## src/rtl/cache_control_if.sv

```systemverilog
// Signal bundle between the cache controller, the CPU port, the cacheline
// adaptor and the tag/valid/dirty/LRU/data arrays of a 2-way cache.
interface cache_control_if #(parameter int cnt_w = 16);
   logic             mem_read;
   logic             mem_write;
   logic [1:0]       hit;
   logic [1:0]       valid;
   logic [1:0]       dirty;
   logic             lru;
   logic             pmem_resp;
   logic             mem_resp;
   logic             pmem_read;
   logic             pmem_write;
   logic [1:0]       load_data;
   logic [1:0]       load_tag;
   logic [1:0]       load_valid;
   logic [1:0]       load_dirty;
   logic             valid_in;
   logic             dirty_in;
   logic             load_lru;
   logic             lru_in;
   logic             way_sel;
   logic             data_in_sel;
   logic             pmem_addr_sel;
   logic [cnt_w-1:0] hit_count;
   logic [cnt_w-1:0] miss_count;

   // Controller side: consumes status, drives strobes and pmem requests.
   modport master (
      input  mem_read, mem_write, hit, valid, dirty, lru, pmem_resp,
      output mem_resp, pmem_read, pmem_write, load_data, load_tag,
             load_valid, load_dirty, valid_in, dirty_in, load_lru, lru_in,
             way_sel, data_in_sel, pmem_addr_sel, hit_count, miss_count
   );

   // Environment side: CPU, datapath arrays and cacheline adaptor.
   modport slave (
      output mem_read, mem_write, hit, valid, dirty, lru, pmem_resp,
      input  mem_resp, pmem_read, pmem_write, load_data, load_tag,
             load_valid, load_dirty, valid_in, dirty_in, load_lru, lru_in,
             way_sel, data_in_sel, pmem_addr_sel, hit_count, miss_count
   );
endinterface

```

## src/rtl/cache_control.sv

```systemverilog
// Control FSM for a 2-way set-associative write-back/write-allocate cache,
// with saturating hit/miss performance counters.
module cache_control #(
   parameter int cnt_w = 16
) (
   input  logic           clk,
   input  logic           rst,
   cache_control_if.master bus
);

   typedef enum logic [1:0] {
      CHECK     = 2'd0,
      WRITEBACK = 2'd1,
      ALLOCATE  = 2'd2
   } state_t;

   state_t           state, state_nxt;
   logic             victim_q, victim_nxt;
   logic [cnt_w-1:0] hit_cnt, miss_cnt;
   logic             hit_inc, miss_inc;
   logic             req, wr, any_hit, hit_way;

   function automatic logic [cnt_w-1:0] sat_inc(input logic [cnt_w-1:0] v);
      return (&v) ? v : v + cnt_w'(1);
   endfunction

   function automatic logic [1:0] way_mask(input logic w);
      return w ? 2'b10 : 2'b01;
   endfunction

   assign req     = bus.mem_read | bus.mem_write;
   assign wr      = bus.mem_write;
   assign any_hit = |bus.hit;
   assign hit_way = ~bus.hit[0];

   always_comb begin
      state_nxt         = state;
      victim_nxt        = victim_q;
      hit_inc           = 1'b0;
      miss_inc          = 1'b0;
      bus.mem_resp      = 1'b0;
      bus.pmem_read     = 1'b0;
      bus.pmem_write    = 1'b0;
      bus.load_data     = 2'b00;
      bus.load_tag      = 2'b00;
      bus.load_valid    = 2'b00;
      bus.load_dirty    = 2'b00;
      bus.valid_in      = 1'b0;
      bus.dirty_in      = 1'b0;
      bus.load_lru      = 1'b0;
      bus.lru_in        = 1'b0;
      bus.way_sel       = 1'b0;
      bus.data_in_sel   = 1'b0;
      bus.pmem_addr_sel = 1'b0;
      case (state)
         CHECK: begin
            if (req && any_hit) begin
               bus.mem_resp = 1'b1;
               bus.way_sel  = hit_way;
               bus.load_lru = 1'b1;
               bus.lru_in   = ~hit_way;
               hit_inc      = 1'b1;
               if (wr) begin
                  bus.load_data  = way_mask(hit_way);
                  bus.load_dirty = way_mask(hit_way);
                  bus.dirty_in   = 1'b1;
               end
            end else if (req) begin
               // Victim is captured here so later LRU updates cannot move it.
               miss_inc    = 1'b1;
               bus.way_sel = bus.lru;
               victim_nxt  = bus.lru;
               state_nxt   = (bus.valid[bus.lru] && bus.dirty[bus.lru]) ?
                             WRITEBACK : ALLOCATE;
            end
         end
         WRITEBACK: begin
            bus.pmem_write    = 1'b1;
            bus.pmem_addr_sel = 1'b1;
            bus.way_sel       = victim_q;
            if (bus.pmem_resp) state_nxt = ALLOCATE;
         end
         ALLOCATE: begin
            bus.pmem_read = 1'b1;
            bus.way_sel   = victim_q;
            if (bus.pmem_resp) begin
               bus.load_data   = way_mask(victim_q);
               bus.load_tag    = way_mask(victim_q);
               bus.load_valid  = way_mask(victim_q);
               bus.load_dirty  = way_mask(victim_q);
               bus.valid_in    = 1'b1;
               bus.data_in_sel = 1'b1;
               state_nxt       = CHECK;
            end
         end
         default: state_nxt = CHECK;
      endcase
   end

   always_ff @(posedge clk) begin
      if (rst) begin
         state    <= CHECK;
         hit_cnt  <= '0;
         miss_cnt <= '0;
      end else begin
         state <= state_nxt;
         if (hit_inc)  hit_cnt  <= sat_inc(hit_cnt);
         if (miss_inc) miss_cnt <= sat_inc(miss_cnt);
      end
   end

   always_ff @(posedge clk) begin
      victim_q <= victim_nxt;
   end

   assign bus.hit_count  = hit_cnt;
   assign bus.miss_count = miss_cnt;

endmodule

```

## src/flat_wrapper.sv

```systemverilog
// flat-port wrapper written by rule: the top's interface ports become plain ports
module cache_control_flat 
#(
   parameter int cnt_w = 16
)
  (clk, rst, bus_mem_read, bus_mem_write, bus_hit, bus_valid, bus_dirty, bus_lru, bus_pmem_resp, bus_mem_resp, bus_pmem_read, bus_pmem_write, bus_load_data, bus_load_tag, bus_load_valid, bus_load_dirty, bus_valid_in, bus_dirty_in, bus_load_lru, bus_lru_in, bus_way_sel, bus_data_in_sel, bus_pmem_addr_sel, bus_hit_count, bus_miss_count);
  cache_control_if #(.cnt_w(cnt_w)) bus_i ();
  input  logic clk;
  input  logic rst;
  input wire logic [$bits(bus_i.mem_read)-1:0] bus_mem_read;
  input wire logic [$bits(bus_i.mem_write)-1:0] bus_mem_write;
  input wire logic [$bits(bus_i.hit)-1:0] bus_hit;
  input wire logic [$bits(bus_i.valid)-1:0] bus_valid;
  input wire logic [$bits(bus_i.dirty)-1:0] bus_dirty;
  input wire logic [$bits(bus_i.lru)-1:0] bus_lru;
  input wire logic [$bits(bus_i.pmem_resp)-1:0] bus_pmem_resp;
  output wire logic [$bits(bus_i.mem_resp)-1:0] bus_mem_resp;
  output wire logic [$bits(bus_i.pmem_read)-1:0] bus_pmem_read;
  output wire logic [$bits(bus_i.pmem_write)-1:0] bus_pmem_write;
  output wire logic [$bits(bus_i.load_data)-1:0] bus_load_data;
  output wire logic [$bits(bus_i.load_tag)-1:0] bus_load_tag;
  output wire logic [$bits(bus_i.load_valid)-1:0] bus_load_valid;
  output wire logic [$bits(bus_i.load_dirty)-1:0] bus_load_dirty;
  output wire logic [$bits(bus_i.valid_in)-1:0] bus_valid_in;
  output wire logic [$bits(bus_i.dirty_in)-1:0] bus_dirty_in;
  output wire logic [$bits(bus_i.load_lru)-1:0] bus_load_lru;
  output wire logic [$bits(bus_i.lru_in)-1:0] bus_lru_in;
  output wire logic [$bits(bus_i.way_sel)-1:0] bus_way_sel;
  output wire logic [$bits(bus_i.data_in_sel)-1:0] bus_data_in_sel;
  output wire logic [$bits(bus_i.pmem_addr_sel)-1:0] bus_pmem_addr_sel;
  output wire logic [$bits(bus_i.hit_count)-1:0] bus_hit_count;
  output wire logic [$bits(bus_i.miss_count)-1:0] bus_miss_count;
  assign bus_i.mem_read = bus_mem_read;
  assign bus_i.mem_write = bus_mem_write;
  assign bus_i.hit = bus_hit;
  assign bus_i.valid = bus_valid;
  assign bus_i.dirty = bus_dirty;
  assign bus_i.lru = bus_lru;
  assign bus_i.pmem_resp = bus_pmem_resp;
  assign bus_mem_resp = bus_i.mem_resp;
  assign bus_pmem_read = bus_i.pmem_read;
  assign bus_pmem_write = bus_i.pmem_write;
  assign bus_load_data = bus_i.load_data;
  assign bus_load_tag = bus_i.load_tag;
  assign bus_load_valid = bus_i.load_valid;
  assign bus_load_dirty = bus_i.load_dirty;
  assign bus_valid_in = bus_i.valid_in;
  assign bus_dirty_in = bus_i.dirty_in;
  assign bus_load_lru = bus_i.load_lru;
  assign bus_lru_in = bus_i.lru_in;
  assign bus_way_sel = bus_i.way_sel;
  assign bus_data_in_sel = bus_i.data_in_sel;
  assign bus_pmem_addr_sel = bus_i.pmem_addr_sel;
  assign bus_hit_count = bus_i.hit_count;
  assign bus_miss_count = bus_i.miss_count;
  cache_control #(.cnt_w(cnt_w)) u_core (.clk(clk), .rst(rst), .bus(bus_i));
endmodule
```

## config.mk

```make
export PLATFORM = asap7
export DESIGN_NAME = cache_control_flat
export DESIGN_NICKNAME = d
export VERILOG_FILES = /design/src/rtl/cache_control_if.sv /design/src/rtl/cache_control.sv /design/src/flat_wrapper.sv
export SDC_FILE = /design/constraint.sdc
export NUM_CORES = 1
export LEC_CHECK = 0
export ABC_AREA = 1
export BUFFER_PORTS_ARGS = -buffer_cell BUFx2_ASAP7_75t_R
export CAP_MARGIN = 20
export CELL_PAD_IN_SITES_DETAIL_PLACEMENT = 0
export CELL_PAD_IN_SITES_GLOBAL_PLACEMENT = 2
export CORE_UTILIZATION = 37
export CORNER = BC
export CTS_CLUSTER_DIAMETER = 50
export DETAILED_ROUTE_END_ITERATION = 10
export GPL_TIMING_DRIVEN = 0
export PLACE_DENSITY = 0.95
export SLEW_MARGIN = 25
export SYNTH_ARGS = -nofsm -noshare
export SYNTH_HDL_FRONTEND = slang
export SYNTH_SLANG_ARGS = --single-unit
```

## constraint.sdc

```tcl
# times in ps, capacitances in fF
create_clock -name clk -period 320 [get_ports clk]
set_input_delay 16 -clock clk [delete_from_list [all_inputs] [get_ports clk]]
set_output_delay 16 -clock clk [all_outputs]
set_load 0.5 [all_outputs]
```

==> parameters.txt, run 1 <==
Parameter                              Value

Run
  Max-Cap Viols    0

Layout
  Post-layout nets    417
  Area overhead of the layout relative to synthesis    19.6%
  Antenna diode instance count    0
  Post-layout instance area    roughly 46 µm²
  Fraction of layout cells with a size suffix above 1    between 30% and 40%

Logic synthesis
  Synth Area per Inst    ~0.11 µm²
  Synthesized netlist net count    348
  Post-synthesis sequential area ratio    26.8%
  FFs w/ async S/R, synth    0%
  Flip-flop and latch count after synthesis    35
  Synth Warn #    1
  Main synth FF type    DFFHQNx1
  Post-synthesis cell count    336
  Top cells by area, synth    DFFHQNx1 (27%), NOR2x1 (13%), AOI21x1 (10%)
  Area of the mapped netlist    38.1 µm²
  Leading cell types by count after synthesis    INVx1 (55), NOR2x1 (55), NAND2x1 (43)
  Portion of synthesized cell area occupied by the leading cell type    between 20% and 30%
  Synth cell types    24
  Largest area contributor in the netlist    DFFHQNx1

Clock network
  Count of hold buffers inserted by post-cts repair    2
  Number of buffers added for setup after CTS    0
  Clock transition at the registers of the reported paths    about 27 ps
  Deepest level of the CTS H-tree    2
  Later-pin clock latency in the skew report    39 ps
  Total clock buffers created by CTS    5
  CTS tree    done
  Resized Gates After CTS    0
  Buffer type at the clock tree root    BUFx2
  Maximum root-to-sink buffer count    2
  CTS Sinks    35

Placement
  Half-perimeter wire length of the detailed placement result    602 µm
  Post-Place Cell Area    about 45 µm²
  IO Port Bufs    60
  Worst setup slack after placement    130 ps
  Placer's final routability congestion estimate    0.523

Route
  Per-cell routed wire length    roughly 1.5 µm
  Detailed-routing iteration count for the pre-antenna-repair pass    2
  Number of remaining DRC errors    0
  Post-detailed-route via-to-cell ratio    roughly 5.7
  Highest metal used    M5
  Count of antenna-violating nets left after detailed routing    0
  Count of vias placed by the detailed router    ~2700
  Overall routed net length    727 µm
  Sum of routed wire segments on M2    282 µm
  Detail Route M4 WL    44 µm
  Iter 0 DRT Violations    16
  WL M3    357 µm

Pwr
  Standby leakage power    27.1 nW
  Pwr per Cell Area    8160 mW/mm²
  Largest voltage drop on the vdd net    2.46 mV

Floorplanning
  Core area    just over 100 µm²
  Height of the die    12.1 µm
  Row count    37
  I/O pin total    62
  X dimension of the die    12.1 µm
  Initial core utilization    a little under two fifths
  Die ar.    between 100 and 150 µm²

Setup path
  Crit path launch    u_core.state[1]$_SDFFE_PP0P_
  Max Fanout on Critical Path    4
  Classification of the worst setup path    flip-flop to output port
  Startpoint of the worst register-to-register path    u_core.bus.hit_count[0]$_SDFFE_PP0P_
  Kind of end point of the critical path    output port
  Kind of start point of the critical path    flip-flop
  Endpoint required time on the critical path    304 ps
  CP arrival    194 ps

Global route
  Global-route wire length before repair    between 1 and 1.5 mm
  Remaining global-route overflow    0
  Maximum number of pins on one net before global-route repair    12
  Global-route usage over all layers    6.19%
  Via count of the first global-routing pass    2758

Timing
  Count of endpoints failing hold in the final timing report    0
  Final sum of negative setup slack    0 ps
  Count of final max-slew check failures    0
  Fraction of the cycle the final worst path needs    65.5%
  Max_slew headroom    about 80%
  Crit path time final    about 210 ps
  Final setup violation count    0
  Clock Skew    roughly 4.0 ps
  Transition time at the pin with the least slew margin    57.0 ps
  Unrepaired setup endpoints after global routing    false
  Minimum hold slack    2.49 ps
  Worst setup slack after layout    roughly 110 ps
  Max Fclk    4770 MHz

Outcome
  Run status    finished clean

Hold path
  Launch instance of the worst min-delay path    bus_pmem_resp
  Hold crit path type    input port to flip-flop
[cells by family (layout without fill, tap and decap cells)]
| logic type | after synthesis | in the layout | synth area share [%] |
|---|---|---|---|
| buffers and inverters | 72 | 142 | 10.3 |
| and+or+nand+nor | 145 | 145 | 37.4 |
| AOI/OAI and AO/OA | 74 | 74 | 21.3 |
| DFF | 35 | 35 | 26.8 |
| xor gates and xnor gates | 10 | 10 | 4.25 |
[area by class of cell]
cell class                 instances  area (µm²)
buffer                            16        1.46
clock buffer                       7       0.714
clock inverter                     1      0.0729
fill                             583        55.3
inverter                          56        2.46
multi-input combinational        229        24.0
sequential                        35        10.2
tap                               74        2.16
timing repair buffer              62        4.52
[report_power, final]
part           switching [mW]  internal [mW]  total, mW  leakage, nW
clock network          0.0609         0.0514      0.112        0.582
logic                  0.0432         0.0378     0.0810         20.8
registers             0.00711          0.171      0.178         5.76
total                   0.111          0.260      0.371         27.1
[cell usage in the layout (no fill, tap or decap), types with 4 or more instances in the layout]
cell type and instances:
BUFx6f 4, INVx1 55, AO21x1 19, NAND3x1 6, NAND2x2 8, OAI21x1 15
NOR2x2 8, XOR2x2 9, BUFx2 79, OA21x2 4, NOR2x1 55, NAND2x1 43
AND3x1 7, DFFHQNx1 35, AOI21x1 33, AND2x2 12
[worst paths after layout]
check,slack (ps),end,depth (start not counted)
worst max-delay path,110,bus_load_dirty[0],6
worst min register to register,41,u_core.bus.miss_count[15]$_SDFFE_PP0P_,1
worst min-delay path,2,u_core.state[1]$_SDFFE_PP0P_,4
worst max register to register,132,u_core.bus.hit_count[8]$_SDFFE_PP0P_,7
[flip-flops by register name (all words and copies together) (netlist names)]
| signal | flops |
|---|---|
| u_core.bus.hit_count | 16 |
| u_core.bus.miss_count | 16 |
| u_core.state | 2 |
| u_core.victim_q | 1 |
[through the flow]
| step | std cells | total power [mW] | utilization, % |
|---|---|---|---|
| floorplan | 336 | 0.245 | - |
| global placement | 470 | 0.266 | 44.2 |
| detailed placement | 470 | 0.266 | 44.2 |
| CTS | 480 | 0.374 | 45.2 |
| global route | 480 | 0.382 | 45.2 |
| finish | 480 | 0.371 | 45.2 |
[critical path, cell delays in order, from the launching register on]
cell	delay, ps
DFFHQNx1	51
INVx1	18
AND3x1	27
AND2x2	19
AO21x1	14
BUFx2	13
BUFx2	12
[metal layers]
layer	GRT usage [%]	vias to the layer above
M7	0	-
M6	0	0
M5	2.45	0
M4	1.85	48
M3	12.8	97
M2	13.0	1418
M1	-	1169
Note: power is estimated with default switching activity, not from simulation.
==> run 2: changes to the inputs <==
--- a/config.mk
+++ b/config.mk
@@ -10,12 +10,12 @@
 export CAP_MARGIN = 20
 export CELL_PAD_IN_SITES_DETAIL_PLACEMENT = 0
 export CELL_PAD_IN_SITES_GLOBAL_PLACEMENT = 2
-export CORE_UTILIZATION = 37
+export CORE_UTILIZATION = 31
 export CORNER = BC
 export CTS_CLUSTER_DIAMETER = 50
 export DETAILED_ROUTE_END_ITERATION = 10
 export GPL_TIMING_DRIVEN = 0
-export PLACE_DENSITY = 0.95
+export PLACE_DENSITY = 0.89
 export SLEW_MARGIN = 25
 export SYNTH_ARGS = -nofsm -noshare
 export SYNTH_HDL_FRONTEND = slang
==> constraint.sdc (replaced) <==
# times in ps, capacitances in fF
create_clock -name clk -period 190 [get_ports clk]
set_input_delay 9.5 -clock clk [delete_from_list [all_inputs] [get_ports clk]]
set_output_delay 9.5 -clock clk [all_outputs]
set_load 0.5 [all_outputs]
==> run 2 against run 1 <==
Effect of this change:
- utilization decreased by 5.6 points
- largest power group unchanged
- clock-buffer cell count increased by 1
- worst setup slack lost 110 ps
- combinational power grew 89%
- sequential share of layout area is 0.56 points lower
- highest routed layer unchanged
- clock skew decreased by 1.3 ps
==> parameters.txt, run 2 (synthesized netlist as in run 1, its figures left out) <==
Parameter                              Value

Clock network
  Later-pin clock latency in the skew report    42 ps (+2 ps)
  CTS Sinks    35 (unchanged)
  Total clock buffers created by CTS    5 (unchanged)
  Clock transition at the registers of the reported paths    16 ps (-10 ps)
  Deepest level of the CTS H-tree    2 (unchanged)
  CTS tree    done
  Buffer type at the clock tree root    BUFx4
  Maximum root-to-sink buffer count    2 (unchanged)

Route
  Number of remaining DRC errors    0 (unchanged)
  Post-detailed-route via-to-cell ratio    5.58 (-2.0%)
  Count of antenna-violating nets left after detailed routing    0 (unchanged)
  Count of vias placed by the detailed router    2773 (+1.5%)
  Per-cell routed wire length    1.52 µm (about the same)
  Overall routed net length    753 µm (+3.6%)
  Detailed-routing iteration count for the pre-antenna-repair pass    2 (unchanged)
  Iter 0 DRT Violations    30 (+14)

Setup path
  Classification of the worst setup path    flip-flop to output port
  Series of cell instances along the critical path    BUFx3, AND2x2, OR2x2, AO32x1, BUFx2
  Kind of end point of the critical path    output port
  CP arrival    179 ps (-15 ps)
  Max Fanout on Critical Path    3 (-1)
  Kind of start point of the critical path    flip-flop
  Endpoint required time on the critical path    181 ps (-123 ps)
  Critical Path Slowest Stage Cell    DFFHQNx2
  Max incr delay on CP    49 ps (-2 ps)

Layout
  Post-layout nets    428 (+2.6%)
  Footprint of the flip-flops and latches    10.3 µm² (+0.71%)
  Most used cells in the layout excluding fill and tap cells    BUFx2 (74), NOR2x1 (55), INVx1 (54), NAND2x1 (43), AOI21x1 (33)
  Layout filler cell count    641 (+9.9%)
  Fraction of layout cells with a size suffix above 1    35.5% (+3.5 points)
  Antenna diode instance count    0 (unchanged)
  Commonest non-fill, non-tap cell in the layout    BUFx2
  Area overhead of the layout relative to synthesis    23.5%
  Area taken by multi-input logic gates    24.1 µm² (+0.73%)

Timing
  Clock Skew    2.63 ps (-1.34 ps)
  Unrepaired setup endpoints after global routing    true
  Worst setup slack after layout    1.59 ps (-109 ps)
  Minimum hold slack    2.48 ps (-0.0167 ps)
  Crit path time final    188 ps
  Final sum of negative setup slack    0 ps (unchanged)
  Count of final max-slew check failures    0 (unchanged)
  Max Fclk    5310 MHz
  Max_slew headroom    83.1% (+0.86 points)
  Fraction of the cycle the final worst path needs    99.2%
  Count of endpoints failing hold in the final timing report    0 (unchanged)
  Final setup violation count    0 (unchanged)
  Transition time at the pin with the least slew margin    54.2 ps (-2.77 ps)

Run
  Max-Cap Viols    0 (unchanged)

Floorplanning
  Core area    119 µm² (+18%)
  Height of the die    13.1 µm (+7.7%)
  X dimension of the die    13.1 µm (+7.7%)
  Row count    40 (+8.1%)
  I/O pin total    62 (unchanged)
  Die ar.    171 µm² (+16%)
  Initial core utilization    32.0% (-5.7 points)

Hold path
  Hold crit path type    input port to flip-flop

Placement
  Half-perimeter wire length of the detailed placement result    616 µm (+2.4%)
  Placer's final routability congestion estimate    0.513 (-1.8%)
  Worst setup slack after placement    -0.454 ps (-130 ps)
  IO Port Bufs    60 (unchanged)

Pwr
  Largest voltage drop on the vdd net    5.03 mV (+100%)
  Pwr per Cell Area    13800 mW/mm² (+69%)
  Standby leakage power    28.7 nW (+5.8%)
  Final Total Pwr    0.649 mW (+75%)

Outcome
  Run status    finished clean

Global route
  Maximum number of pins on one net before global-route repair    11 (-1)
  Remaining global-route overflow    0 (unchanged)
  Global-route usage over all layers    5.57% (-0.62 points)
  Global-route wire length before repair    1.23 mm (+1.9%)
  Via count of the first global-routing pass    2800 (+1.5%)
## run 2: cell count changes in the layout (fill, tap and decap cells not counted), moves of 5 or more
cell      before  now
DFFHQNx1      35   30
BUFx2         79   74
DFFHQNx2       0    5
BUFx4          0    5
BUFx3          0   11
## run 2: repair_timing
item / in CTS / in global routing
setup buffers: 4 / 7
pin swaps: 1 / 5
endpoints found under the setup margin: 7 / 16
endpoints found under the hold margin: 6 / 0
gates resized for setup: 4 / 7
hold buffers: 4 / 0
## run 2: worst paths after layout
check	startpoint	endpoint	slack, ps	cells past startpoint
worst max-delay path	u_core.state[0]$_SDFFE_PP0P_	bus_way_sel	2	5
worst min register to register	u_core.bus.hit_count[15]$_SDFFE_PP0P_	u_core.bus.hit_count[15]$_SDFFE_PP0P_	40	1
worst min-delay path	rst	u_core.bus.hit_count[2]$_SDFFE_PP0P_	2	4
worst max register to register	u_core.state[1]$_SDFFE_PP0P_	u_core.bus.hit_count[2]$_SDFFE_PP0P_	5	8
## run 2: cell type report
type	count	area share (%)
repair buffers	75	12.1
clock buffers	8	1.74
well taps	80	4.96
multi-input cells	229	51.3
flip-flops and latches	35	21.8
inverters	56	5.27
plain buffers	14	2.79
## run 2: per-layer routing
metal / share of wire, % / wire length (µm) / vias up / GRT usage, %
M2: 40 / 300 / 1442 / 11.7
M4: 5.8 / 44 / 41 / 1.97
M6: 0 / 0 / 0 / 0
M5: 4.6 / 35 / 0 / 1.83
M1: - / - / 1191 / -
M3: 50 / 373 / 99 / 11.6
M7: 0 / 0 / - / 0
## run 2: worst max-delay path: cells and delay by family (launching register included)
kind | cells | cell delay [ps]
AO/OA/AOI/OAI | 1 | 22
buffers and inverters | 2 | 32
flip-flops | 1 | 49
AND/OR/NAND/NOR | 2 | 34
## run 2: through the flow
stage          instances  area (µm²)  utilization (%)
3_5_place_dp         476        44.8             37.6
3_3_place_gp         476        44.8             37.6
2_1_floorplan        336        38.1                -
6_report             497        47.0             39.5
5_1_grt              497        47.0             39.5
4_1_cts              492        46.4             39.0
## run 2: power breakdown
| group | switching (mW) | internal, mW |
|---|---|---|
| clock network | 0.0982 | 0.0951 |
| registers | 0.0122 | 0.290 |
| logic | 0.0764 | 0.0766 |
| total | 0.187 | 0.462 |
==> run 3: changes to the inputs <==
--- a/config.mk
+++ b/config.mk
@@ -10,6 +10,7 @@
 export CAP_MARGIN = 20
 export CELL_PAD_IN_SITES_DETAIL_PLACEMENT = 0
 export CELL_PAD_IN_SITES_GLOBAL_PLACEMENT = 2
+export CORE_ASPECT_RATIO = 1.1
 export CORE_UTILIZATION = 31
 export CORNER = BC
 export CTS_CLUSTER_DIAMETER = 50
==> run 3 against run 2 <==
Effect of this change:
- the run now ends with setup timing unresolved
- sequential cell count is the same
- total power grew 1.9%
- cell count grew 0.20%
- global-route usage is essentially flat
- critical path depth grew 1
- sequential share of layout area is essentially flat
- first-iteration DRC count grew 3.3%
- hold slack lost 0.12 ps
- combinational power is essentially flat
- register-to-register slack is essentially flat
- clock skew shrank 0.27 ps
- critical path type unchanged
- largest cell class unchanged
==> parameters.txt, run 3 (synthesized netlist as in run 1, its figures left out) <==
Parameter                              Value

Clock network
  Clock transition at the registers of the reported paths    17 ps (about the same)
  Total clock buffers created by CTS    5 (unchanged)
  CTS tree    done
  Maximum root-to-sink buffer count    2 (unchanged)
  Deepest level of the CTS H-tree    2 (unchanged)
  CTS Sinks    35 (unchanged)
  Buffer type at the clock tree root    BUFx4
  Later-pin clock latency in the skew report    42 ps (about the same)

Pwr
  Proportion of power drawn by flip-flops and latches    45.8% (-0.8 points)
  Comb pwr share    22.7% (-0.9 points)
  Standby leakage power    28.7 nW (+0.11%)
  Switching power as a share of total power    28.0% (-0.78 points)
  Final Total Pwr    0.661 mW (+1.9%)
  Clock Power Share    31.5% (+1.7 points)
  Cell internal pwr    0.476 mW (+3.0%)
  Largest voltage drop on the vdd net    4.43 mV (-12%)
  Pwr per Cell Area    14000 mW/mm² (+1.7%)
  Net switching component of the power    0.185 mW (-0.86%)

Layout
  Final cell utilization of the core    39.5% (-0.084 points)
  Layout filler cell count    659 (+2.8%)
  Most used cells in the layout excluding fill and tap cells    BUFx2 (71), NOR2x1 (55), INVx1 (54), NAND2x1 (43), AOI21x1 (33)
  Antenna diode instance count    0 (unchanged)
  Post-layout nets    426 (-0.47%)
  Fraction of layout cells with a size suffix above 1    35.0% (-0.47 points)
  Post-layout instance area    47.1 µm² (+0.15%)
  Final std cells w/o fill    498 (+0.20%)
  Area overhead of the layout relative to synthesis    23.7%
  Commonest non-fill, non-tap cell in the layout    BUFx2

Hold path
  Launch instance of the worst min-delay path    rst
  Hold crit path type    input port to flip-flop

Timing
  Fraction of the cycle the final worst path needs    102% (+2.6 points)
  Count of final max-slew check failures    0 (unchanged)
  Final sum of negative setup slack    -3.45 ps (-3.45 ps)
  Crit path time final    193 ps (+5.03 ps)
  Unrepaired setup endpoints after global routing    true
  Max Fclk    5170 MHz (-2.6%)
  Transition time at the pin with the least slew margin    57.9 ps (+3.65 ps)
  Clock Skew    2.35 ps (-0.275 ps)
  Worst setup slack after layout    -3.45 ps (-5.03 ps)
  Max_slew headroom    81.9% (-1.1 points)
  Minimum hold slack    2.35 ps (-0.123 ps)
  Count of endpoints failing hold in the final timing report    0 (unchanged)
  Final setup violation count    1 (+1)

Placement
  # placed instances    480 (+0.84%)
  Worst setup slack after placement    -0.0832 ps (+0.371 ps)
  IO Port Bufs    60 (unchanged)
  Post-Place Cell Area    44.9 µm² (+0.26%)
  Placer's final routability congestion estimate    0.520 (+1.3%)
  Half-perimeter wire length of the detailed placement result    611 µm (-0.86%)

Global route
  Via count of the first global-routing pass    2799 (-0.036%)
  Maximum number of pins on one net before global-route repair    11 (unchanged)
  Remaining global-route overflow    0 (unchanged)
  Global-route wire length before repair    1.24 mm (+0.98%)
  Global-route usage over all layers    5.55% (-0.019 points)

Floorplanning
  Initial core utilization    31.9% (-0.12 points)
  Height of the die    13.6 µm (+4.1%)
  Row count    42 (+5.0%)
  I/O pin total    62 (unchanged)
  Die ar.    171 µm² (about the same)
  X dimension of the die    12.6 µm (-3.9%)
  Core area    119 µm² (+0.37%)

Setup path
  Crit path launch    u_core.state[0]$_SDFFE_PP0P_
  Classification of the worst setup path    flip-flop to output port
  CP arrival    184 ps (+5 ps)
  Kind of end point of the critical path    output port
  Max Fanout on Critical Path    4 (+1)
  Kind of start point of the critical path    flip-flop
  Endpoint required time on the critical path    181 ps (about the same)
  Startpoint of the worst register-to-register path    u_core.state[0]$_SDFFE_PP0P_

Route
  Number of remaining DRC errors    0 (unchanged)
  WL M3    370 µm (-0.80%)
  Sum of routed wire segments on M2    295 µm (-1.7%)
  Post-detailed-route via-to-cell ratio    5.59 (+0.23%)
  Per-cell routed wire length    1.50 µm (-0.86%)
  Count of antenna-violating nets left after detailed routing    0 (unchanged)
  Overall routed net length    748 µm (-0.66%)
  Detailed-routing iteration count for the pre-antenna-repair pass    2 (unchanged)
  Detail Route M4 WL    46 µm (+4.5%)
  Iter 0 DRT Violations    31 (+3.3%)
  Count of vias placed by the detailed router    2785 (+0.43%)

Outcome
  Run status    finished with violations
  Violations in the final reports    setup timing

Run
  Max-Cap Viols    0 (unchanged)
-- run 3: cell count changes in the layout (fill, tap and decap cells not counted), sizes merged --
cell	delta
BUF	-3
-- run 3: final timing paths --
kind,endpoint,slack [ps],depth (start not counted)
worst max-delay path,bus_load_dirty[1],-3,6
worst max register to register,u_core.bus.hit_count[0]$_SDFFE_PP0P_,5,7
worst min-delay path,u_core.bus.hit_count[2]$_SDFFE_PP0P_,2,4
worst min register to register,u_core.bus.hit_count[15]$_SDFFE_PP0P_,40,1
-- run 3: layout make-up --
type | count | area [µm²] | share of cell area, %
Timing Repair Buffer | 73 | 5.54 | 11.8
Tap cell | 84 | 2.45 | 5.20
Multi-Input combinational cell | 229 | 24.2 | 51.3
Buffer | 14 | 1.33 | 2.82
Inverter | 56 | 2.48 | 5.26
Clock buffer | 7 | 0.860 | 1.83
Sequential cell | 35 | 10.3 | 21.8
-- run 3: power by group through the flow --
stage | clock (mW) | sequential, mW | combinational, mW
4_1_cts | 0.211 | 0.302 | 0.148
2_1_floorplan | 0 | 0.311 | 0.102
6_report | 0.208 | 0.303 | 0.150
3_5_place_dp | 0 | 0.312 | 0.137
5_1_grt | 0.220 | 0.304 | 0.158
3_3_place_gp | 0 | 0.311 | 0.136
-- run 3: worst max-delay path, stage by stage (launching register included) --
cell and delay (ps):
DFFHQNx2 53, NAND2x2 16, NOR2x1 12, AND2x2 19, AO21x1 17, BUFx3 14
BUFx3 11
-- run 3: per-layer routing --
layer / share of wire (%) / vias up / global-route usage, %
M7: 0 / - / 0
M6: 0 / 0 / 0
M5: 4.7 / 0 / 2.02
M4: 6.1 / 44 / 1.76
M3: 49 / 120 / 11.7
M2: 39 / 1436 / 11.4
M1: - / 1185 / -
-- run 3: timing repair --
| action | in CTS | in global routing |
|---|---|---|
| hold buffers | 4 | 0 |
| pin swaps | 2 | 2 |
| gates resized for setup | 8 | 6 |
| setup endpoints to repair | 8 | 17 |
| setup buffers | 5 | 4 |
| endpoints found under the hold margin | 6 | 0 |
| cloned | 0 | 0 |
